**src/rtl/gnrc_upsizer.sv**
```systemverilog
// Stream width up-converter: packs RATIO consecutive DW-bit beats into one registered
// DW*RATIO-bit word, with early termination (last_i + keep mask) and synchronous flush.
module gnrc_upsizer #(
    parameter int unsigned DW    = 16,
    parameter int unsigned RATIO = 4
) (
    input  logic                clk_i,
    input  logic                rst_i,
    input  logic                flush_i,
    input  logic                valid_i,
    input  logic [DW-1:0]       data_i,
    input  logic                last_i,
    output logic                ready_o,
    output logic                valid_o,
    output logic [DW*RATIO-1:0] data_o,
    output logic [RATIO-1:0]    keep_o,
    output logic                last_o,
    input  logic                ready_i
);
    localparam int unsigned CW = (RATIO > 2) ? $clog2(RATIO) : 1;
    localparam int unsigned WW = DW * RATIO;

    if (RATIO < 2) begin : g_ratio_check
        $error("gnrc_upsizer: RATIO must be >= 2");
    end

    logic [CW-1:0]    cnt_q, cnt_d;
    logic [WW-1:0]    acc_q, acc_d;
    logic [RATIO-1:0] acc_keep_q, acc_keep_d;
    logic             valid_q, valid_d;
    logic [WW-1:0]    data_q, data_d;
    logic [RATIO-1:0] keep_q, keep_d;
    logic             last_q, last_d;

    logic             accept;
    logic             closing;
    logic [WW-1:0]    acc_new;
    logic [RATIO-1:0] keep_new;

    always_comb begin
        ready_o  = ~flush_i & ~rst_i & (~valid_q | ready_i);
        accept   = valid_i & ready_o;
        closing  = (cnt_q == CW'(RATIO - 1)) | last_i;

        // Current beat merged into the accumulator at lane cnt.
        acc_new  = acc_q;
        keep_new = acc_keep_q;
        for (int unsigned k = 0; k < RATIO; k++) begin
            if (cnt_q == CW'(k)) begin
                acc_new[k*DW +: DW] = data_i;
                keep_new[k]         = 1'b1;
            end
        end

        cnt_d      = cnt_q;
        acc_d      = acc_q;
        acc_keep_d = acc_keep_q;
        valid_d    = valid_q;
        data_d     = data_q;
        keep_d     = keep_q;
        last_d     = last_q;

        if (flush_i) begin
            cnt_d      = '0;
            acc_d      = '0;
            acc_keep_d = '0;
            valid_d    = 1'b0;
            data_d     = '0;
            keep_d     = '0;
            last_d     = 1'b0;
        end else begin
            if (valid_q & ready_i) begin
                valid_d = 1'b0;
            end
            // A closing beat overrides the drain above, so back-to-back words have no bubble.
            if (accept) begin
                if (closing) begin
                    valid_d    = 1'b1;
                    data_d     = acc_new;
                    keep_d     = keep_new;
                    last_d     = last_i;
                    cnt_d      = '0;
                    acc_d      = '0;
                    acc_keep_d = '0;
                end else begin
                    cnt_d      = cnt_q + CW'(1);
                    acc_d      = acc_new;
                    acc_keep_d = keep_new;
                end
            end
        end
    end

    always_ff @(posedge clk_i) begin
        if (rst_i) begin
            cnt_q      <= '0;
            acc_q      <= '0;
            acc_keep_q <= '0;
            valid_q    <= 1'b0;
            data_q     <= '0;
            keep_q     <= '0;
            last_q     <= 1'b0;
        end else begin
            cnt_q      <= cnt_d;
            acc_q      <= acc_d;
            acc_keep_q <= acc_keep_d;
            valid_q    <= valid_d;
            data_q     <= data_d;
            keep_q     <= keep_d;
            last_q     <= last_d;
        end
    end

    assign valid_o = valid_q;
    assign data_o  = data_q;
    assign keep_o  = keep_q;
    assign last_o  = last_q;

endmodule

```
**config.mk**
```make
export PLATFORM = asap7
export DESIGN_NAME = gnrc_upsizer
export DESIGN_NICKNAME = d
export VERILOG_FILES = /design/src/rtl/gnrc_upsizer.sv
export SDC_FILE = /design/constraint.sdc
export NUM_CORES = 1
export LEC_CHECK = 0
export BUFFER_PORTS_ARGS = -buffer_cell BUFx4_ASAP7_75t_R
export CORE_MARGIN = 1
export CORE_UTILIZATION = 55
export CORNER = TC
export DETAILED_ROUTE_END_ITERATION = 10
export PLACE_DENSITY = 0.78
export SYNTH_ARGS = -nofsm -noshare
export SYNTH_HDL_FRONTEND = slang
export SYNTH_SLANG_ARGS = --single-unit
```
**constraint.sdc**
```tcl
# times in ps, capacitances in fF
create_clock -name clk_i -period 765 [get_ports clk_i]
set_input_delay 153 -clock clk_i [delete_from_list [all_inputs] [get_ports clk_i]]
set_output_delay 153 -clock clk_i [all_outputs]
set_load 2 [all_outputs]
```
==> impl_metrics.ini, run 1 <==
[critical_path]
crit_buf_inv = 2
max_stage_delay_ps = 97
crit_path_top_delay_cell = OA211x2
worstPathMaxFanout = 53
startpoint_type = input port
end_kind = flop
cp_data_arrival_time_ps = 530
crit_chain = BUFx4 -> NOR2x1 -> OA211x2 -> BUFx3 -> NAND2x1 -> AO32x1
worstPathRequired_ps = 829
criticalPathCategory = in -> reg
crit_family = simple AND/OR/NAND/NOR gates

[synthesis]
ys_warn_count = 1
yosysTopAreaCellShare = 0.424
synth_xor_area_frac = 0
synth_comb_area_leader = compound AO/OA/AOI/OAI gates
synth_cells = 753
synth-simple-area-share = 0.170
synth_common_cells = DFFHQNx1, AO21x1, INVx1, AND3x1, OA211x2
syn_avg_cell_area_um2 = 0.128
synth_top_area_cell = DFFHQNx1
synthAdderAreaFrac = 0
yosysSeqAreaShare = 0.424
synth_ff_type = DFFHQNx1
yosys-top-cells-area = DFFHQNx1, AO21x1, AND3x1, OA211x2, AO31x2
synth_compound_area_frac = 0.289
synth_most_common_cell = DFFHQNx1
synth_nets = 775
synth_seq_cells = 140
yosysUniqueCellTypes = 23
synth_area_um2 = 96.3
synth-async-reset-ratio = 0

[floorplanning]
die_h_um = 15.2
num_io_pins = 93
fp-row-count = 48
die_x_um = 15.2
core_um2 = 171
start_util = 0.564
die_area_um2 = 232

[finish]
syn2layout_area_growth_pct = 13.4
final_area_um2 = 109
nNetsFinal = 824
drive_gt1_frac = 0.315
n_antenna_cell = 0
fillers = 891

[sta]
tns_ps = 0
fin_skew_ps = 5.82
finalCriticalPeriod_ps = 466
clock.fmax_mhz = 2150
postLayoutSetupSlackWorst_ps = 299
grt_setup_unrepaired = no
slew_viol_final = 0
fin_crit_sh = 0.609
setup_viol = 0
worst_pin_slew_ps = 247
max_slew_margin = 0.227
hold_viol_final = 0

[power_and_ir_drop]
power_density_nw_per_um2 = 4490
vdd.ir_drop.worst_mv = 1.62
switching_share = 0.207
p_sw_uw = 102
clkPwrFrac = 0.494
p_seq_frac = 0.449
internal_power_uw = 389
p_leak_uw = 0.114
pwr-share-comb = 0.056

[cts]
clk_path_buf_depth = 2
clk_latency_ps = 86
tritoncts = done
hold_buffers = 0
h-tree-depth = 4
cts_buffers = 17
clk_pin_slew_ps = 15
cts_resized = 0
postCtsSetupRepairBufs = 0
clock_sinks = 140
root_buffer = BUFx4

[detailed_routing]
top_layer = M5
drt-wirelength-per-cell_um = 2.15
via_count = 6784
first_iter_violations = 230
m3_length_um = 962
drc = 0
viasPerCell = 7.46
drt.antenna.violating_nets = 0
wl_m4_um = 210
wl_mm = 1.96
first_pass_iters = 4
wl_m2_um = 736

[placed_design]
place_area_um2 = 103
portBuffers = 92
hpwl_mm = 1.23
pre_cts_ws_ps = 212
gp_congestion = 0.538

[run]
drv_cap = 0

[grt]
grt.total_usage = 0.103
grt_pass1_vias = 6361
grt_first_pass_wirelength_mm = 3.06
grt_overflow = 0
grt_max_degree = 120

[min_path]
hp-class = reg -> reg

[status]
status = completed
==> power by group through the flow <==
| stage | sequential, uW | combinational, uW | clock [uW] |
|---|---|---|---|
| after floorplan | 227 | 22.3 | 0 |
| after detailed placement | 227 | 27.5 | 0 |
| after global routing | 220 | 28.8 | 251 |
| after global placement | 227 | 27.3 | 0 |
| after CTS | 220 | 27.6 | 243 |
| final | 220 | 27.7 | 242 |
==> stage by stage <==
stage | hold slack (ps) | instances | total power (uW) | utilization
finish | 56.2 | 909 | 490 | 0.639
global route | 57.9 | 909 | 500 | 0.639
floorplan | 53.6 | 753 | 249 | -
detailed placement | 55.5 | 879 | 255 | 0.604
global placement | 55.5 | 879 | 254 | 0.604
CTS | 56.3 | 909 | 491 | 0.639
==> area by class of cell <==
cell class / instances / area [um2] / share of cell area
Sequential cell: 140 / 40.8 / 0.374
Multi-Input combinational cell: 422 / 44.1 / 0.404
Tap cell: 96 / 2.80 / 0.0257
Inverter: 122 / 5.35 / 0.0490
Clock buffer: 30 / 5.96 / 0.0546
Timing Repair Buffer: 99 / 10.1 / 0.0922
==> flip-flops by register name (all words and copies together), names as in the netlist <==
name,cells
acc_keep_q,4
cnt_q,2
last_o,1
acc_q,64
valid_o,1
keep_o,4
data_o,64
==> kinds of logic after synthesis <==
logic type / Yosys count
buffers and inverters: 191
DFF: 140
AOI/OAI and AO/OA: 237
and+or+nand+nor: 185
==> metal layers <==
metal  GRT usage  vias to the layer above
M7             0                        -
M6             0                        0
M5        0.0241                        0
M4        0.0364                       71
M3         0.208                      454
M2         0.235                     3623
M1             -                     2636
==> worst register-to-register path, stage by stage (launching register included) <==
cell	delay [ps]
DFFHQNx1	48
BUFx3	51
NOR2x2	86
NOR2x1	36
BUFx3	65
OA211x2	112
AO21x2	27
==> worst paths after layout <==
kind	start	endpoint	slack (ps)	depth (start not counted)
max	flush_i	last_o	299	6
min reg2reg	acc_keep_q[3]	acc_keep_q[3]	56	1
min	acc_keep_q[3]	acc_keep_q[3]	56	1
max reg2reg	cnt_q[0]	data_o[24]	334	6
==> cell usage in the layout (no fill, tap or decap), types with 2 or more instances in the layout <==
master / count
DFFHQNx1: 140
AO21x1: 125
INVx1: 121
AND3x1: 112
BUFx4: 93
OA211x2: 66
NOR2x1: 41
AO31x2: 32
BUFx10: 22
OR2x2: 18
NAND2x1: 6
BUFx3: 6
OA21x2: 5
OR3x1: 3
AO21x2: 3
AND4x1: 3
AOI211x1: 3
BUFx4f: 3
AOI21x1: 2
BUFx2: 2
BUFx24: 2
(Power assumes the default switching activity.)
==> inputs of run 2 (changes only) <==
--- a/config.mk
+++ b/config.mk
@@ -7,7 +7,7 @@
 export LEC_CHECK = 0
 export BUFFER_PORTS_ARGS = -buffer_cell BUFx4_ASAP7_75t_R
 export CORE_MARGIN = 1
-export CORE_UTILIZATION = 55
+export CORE_UTILIZATION = 53
 export CORNER = TC
 export DETAILED_ROUTE_END_ITERATION = 10
 export PLACE_DENSITY = 0.78
==> constraint.sdc (replaced) <==
# times in ps, capacitances in fF
create_clock -name clk_i -period 420 [get_ports clk_i]
set_input_delay 84 -clock clk_i [delete_from_list [all_inputs] [get_ports clk_i]]
set_output_delay 84 -clock clk_i [all_outputs]
set_load 2 [all_outputs]
==> run 2 against run 1 <==
Net effect:
- global-route usage is 0.46 points lower
- first-iteration DRC count is 18% lower
- sequential power is 82% higher
- register-to-register slack worse by 260 ps
- worst setup slack worse by 230 ps
- critical endpoint is now acc_q[29]
==> impl_metrics.ini, run 2 (synthesis gave the netlist of run 1 again) <==
[status]
status = completed

[sta]
grt_setup_unrepaired = no
hold_viol_final = 0
holdWs_ps = 33.0
tns_ps = 0
slew_viol_final = 0
clock.fmax_mhz = 2890
max_slew_margin = 0.308
setup_viol = 0
fin_skew_ps = 6.36
fin_crit_sh = 0.824
finalCriticalPeriod_ps = 346
worst_pin_slew_ps = 221

[finish]
syn2layout_area_growth_pct = 13.0
nNetsFinal = 827
multiInputGateArea_um2 = 44.1
layout_commonest_cell = DFFHQNx1
fin_cells = 914
utilization = 0.612
n_antenna_cell = 0
final_cell_mix = DFFHQNx1, AO21x1, INVx1
seqCellArea_um2 = 40.8
drive_gt1_frac = 0.317
fillers = 873

[critical_path]
worstPathMaxFanout = 36
worstPathRequired_ps = 490
end_kind = flop
criticalPathCategory = reg -> reg
cp_data_arrival_time_ps = 416
startpoint_type = flop

[floorplanning]
die_h_um = 15.5
fp-row-count = 49
start_util = 0.541
die_x_um = 15.5
die_area_um2 = 240
num_io_pins = 93
core_um2 = 178

[grt]
grt_first_pass_wirelength_mm = 3.08
grt_max_degree = 120
grt_pass1_vias = 6238
grt_overflow = 0
grt.total_usage = 0.0989

[cts]
tritoncts = done
h-tree-depth = 4
clk_pin_slew_ps = 15
clk_path_buf_depth = 2
cts_resized = 0
hold_buffers = 0
postCtsSetupRepairBufs = 0
cts_buffers = 17
clock_sinks = 140
clk_latency_ps = 85
root_buffer = BUFx4

[run]
drv_cap = 0

[power_and_ir_drop]
vdd.ir_drop.worst_mv = 2.62
p_leak_uw = 0.114
p_total_uw = 844
power_density_nw_per_um2 = 7760

[placed_design]
placedCellCount = 884
portBuffers = 92
gp_congestion = 0.552
hpwl_mm = 1.25

[min_path]
hp-class = in -> reg

[detailed_routing]
wl_m2_um = 733
viasPerCell = 7.45
drt-wirelength-per-cell_um = 2.15
wl_mm = 1.97
drc = 0
drt.antenna.violating_nets = 0
m3_length_um = 967
wl_m4_um = 208
first_pass_iters = 4
top_layer = M5
first_iter_violations = 188
via_count = 6811
## run 2: cell count changes in the layout (fill, tap and decap cells not counted), sizes merged
cell,delta
INV,+3
## run 2: metrics by stage
step | worst slack [ps] | instance area [um2]
finish | 73.9 | 109
global route | 61.3 | 109
CTS | 82.4 | 109
detailed placement | 60.0 | 104
global placement | 63.9 | 104
floorplan | 143 | 96.3
## run 2: metal layers
| metal | GRT usage | vias to the layer above |
|---|---|---|
| M7 | 0 | - |
| M6 | 0 | 0 |
| M5 | 0.0312 | 0 |
| M4 | 0.0295 | 67 |
| M3 | 0.197 | 464 |
| M2 | 0.225 | 3638 |
| M1 | - | 2642 |
## run 2: layout make-up
cell class,count,area share
multi-input combinational,422,0.406
sequential,140,0.375
timing repair buffer,102,0.0959
inverter,122,0.0492
clock buffer,27,0.0458
tap,98,0.0263
clock inverter,3,0.00201
## run 2: final timing paths
check                 start        end  slack (ps)  cells past startpoint
hold reg to reg   acc_q[53]  acc_q[53]          57                      1
hold / removal       last_i     last_o          33                      2
setup / recovery   cnt_q[0]  acc_q[29]          74                      5
setup reg to reg   cnt_q[0]  acc_q[29]          74                      5
## run 2: power by group
part / switching (uW) / total, uW / internal [uW]
clock network: 151 / 392 / 241
registers: 0.864 / 401 / 400
logic: 33.7 / 51.0 / 17.3
total: 185 / 844 / 658
## run 2: worst max-delay path, stage by stage (launching register included)
cell,delay (ps)
DFFHQNx1,63
BUFx3,57
INVx2,53
NAND2x1,83
AO21x1,44
AO31x2,23
==> inputs of run 3 (changes only) <==
==> constraint.sdc (replaced) <==
# times in ps, capacitances in fF
create_clock -name clk_i -period 280 [get_ports clk_i]
set_input_delay 56 -clock clk_i [delete_from_list [all_inputs] [get_ports clk_i]]
set_output_delay 56 -clock clk_i [all_outputs]
set_load 2 [all_outputs]
==> run 3 against run 2 <==
Net effect:
- the flow now finishes with violations (negative setup slack)
- count of clock-buffer cells in the layout rose by 3
- routed wire length rose by 2.8%
- first-iteration DRC count grew 28%
- worst setup slack worse by 81 ps
- sequential share of layout area down 0.77 points
- clock power rose by 52%
- sequential power rose by 50%
- via count grew 2.3%
- maximum frequency up 20%
- utilization grew 1.3 points
- critical path type unchanged
- critical endpoint is now data_o[57]
- largest cell class unchanged
- largest power group unchanged
- highest routed layer unchanged
==> impl_metrics.ini, run 3 (synthesis gave the netlist of run 1 again) <==
[power_and_ir_drop]
p_seq_frac = 0.470
switching_share = 0.220
pwr-share-comb = 0.064
p_leak_uw = 0.119
p_sw_uw = 282
vdd.ir_drop.worst_mv = 3.66
clkPwrFrac = 0.466
p_total_uw = 1280
power_density_nw_per_um2 = 11500
internal_power_uw = 999

[status]
status = complete, but fails checks
violations = negative setup slack

[cts]
clk_path_buf_depth = 2
root_buffer = BUFx4
postCtsSetupRepairBufs = 0
h-tree-depth = 4
tritoncts = done
clk_latency_ps = 83
clock_sinks = 140
cts_buffers = 17
clk_pin_slew_ps = 15

[min_path]
hold_path_end = last_o
min_from = last_i
hp-class = in -> reg
min_path_cells = 2

[finish]
layout_commonest_cell = DFFHQNx1
nNetsFinal = 842
utilization = 0.625
n_antenna_cell = 0
final_cell_mix = DFFHQNx1, AO21x1, INVx1
syn2layout_area_growth_pct = 15.5
drive_gt1_frac = 0.333

[critical_path]
worstPathRequired_ps = 349
rr_startpoint = cnt_q[1]
worstPathMaxFanout = 57
criticalPathCategory = reg -> reg
max_stage_delay_ps = 81
r2r_end = data_o[57]
r2r_cells = 5
ff2ff_setup_slack_ps = -7
end_kind = flop
crit_path_top_delay_cell = DFFHQNx1
startpoint_type = flop
crit_chain = NOR2x2 -> NOR2x1 -> BUFx6f -> OA211x2 -> AO21x1
cp_data_arrival_time_ps = 357

[sta]
slew_viol_final = 0
fin_crit_sh = 1.03
max_slew_margin = 0.580
clock.fmax_mhz = 3480
postLayoutSetupSlackWorst_ps = -7.46
holdWs_ps = 7.73
tns_ps = -82.4
setup_viol = 17
worst_pin_slew_ps = 134
hold_viol_final = 0
grt_setup_unrepaired = no
fin_skew_ps = 4.58
finalCriticalPeriod_ps = 287

[floorplanning]
die_x_um = 15.5
die_area_um2 = 240
core_um2 = 178
start_util = 0.541
die_h_um = 15.5
num_io_pins = 93
fp-row-count = 49

[placed_design]
portBuffers = 92
gp_congestion = 0.554
hpwl_mm = 1.35
pre_cts_ws_ps = 11.8

[detailed_routing]
first_pass_iters = 4
drt-wirelength-per-cell_um = 2.17
drt.antenna.violating_nets = 0
via_count = 6969
first_iter_violations = 241
wl_mm = 2.02
viasPerCell = 7.49
drc = 0

[grt]
grt_first_pass_wirelength_mm = 3.20
grt_overflow = 0
grt_pass1_vias = 6334
grt_max_degree = 72
grt.total_usage = 0.103

[run]
drv_cap = 0
==> run 3: power by group through the flow <==
stage                     Sequential, uW  Clock (uW)  Combinational (uW)
after floorplan                      620           0                60.7
after global placement               620           0                79.8
after detailed placement             620           0                80.9
after CTS                            603         596                81.0
after global routing                 602         615                84.4
final                                602         597                81.5
==> run 3: layout make-up <==
| type | instances | area (um2) |
|---|---|---|
| multi-input cells | 422 | 44.1 |
| inverters | 122 | 5.35 |
| fillers | 848 | 66.7 |
| clock inverters | 2 | 0.146 |
| clock buffers | 30 | 5.19 |
| well taps | 98 | 2.86 |
| flip-flops and latches | 140 | 40.8 |
| repair buffers | 117 | 12.6 |
==> run 3: routing by layer <==
metal  GRT usage  wire length, um  vias to the layer above
M1             -                -                     2674
M2         0.236              725                     3719
M3         0.203             1010                      504
M4        0.0352              241                       72
M5        0.0258               47                        0
M6             0                0                        0
M7             0                0                        -
==> run 3: worst max-delay path, delay by kind of cell, from the launching register on <==
family | cells | cell delay [ps]
and+or+nand+nor | 2 | 54
DFF | 1 | 81
buffers and inverters | 1 | 40
AOI/OAI and AO/OA | 2 | 65
==> run 3: worst max-delay path by stage <==
stage	from	to	slack (ps)	cells after the start
2_1_floorplan	cnt_q[1]	acc_q[16]	29	7
3_3_place_gp	flush_i	data_o[24]	18	6
3_5_place_dp	cnt_q[0]	data_o[42]	12	5
4_1_cts	valid_o	ready_o	14	3
5_1_grt	cnt_q[1]	data_o[42]	1	5
6_report	cnt_q[1]	data_o[57]	-7	5
==> run 3: what timing repair did <==
item                                    CTS  global route
hold endpoints to repair                  0             0
endpoints found under the setup margin    0             1
hold buffers                              0             0
resized for setup                         0             1
==> run 3: metrics by stage <==
stage,instances,instance area [um2]
after floorplan,753,96.3
after global placement,899,106
after detailed placement,899,106
after CTS,931,111
after global routing,931,111
final,931,111
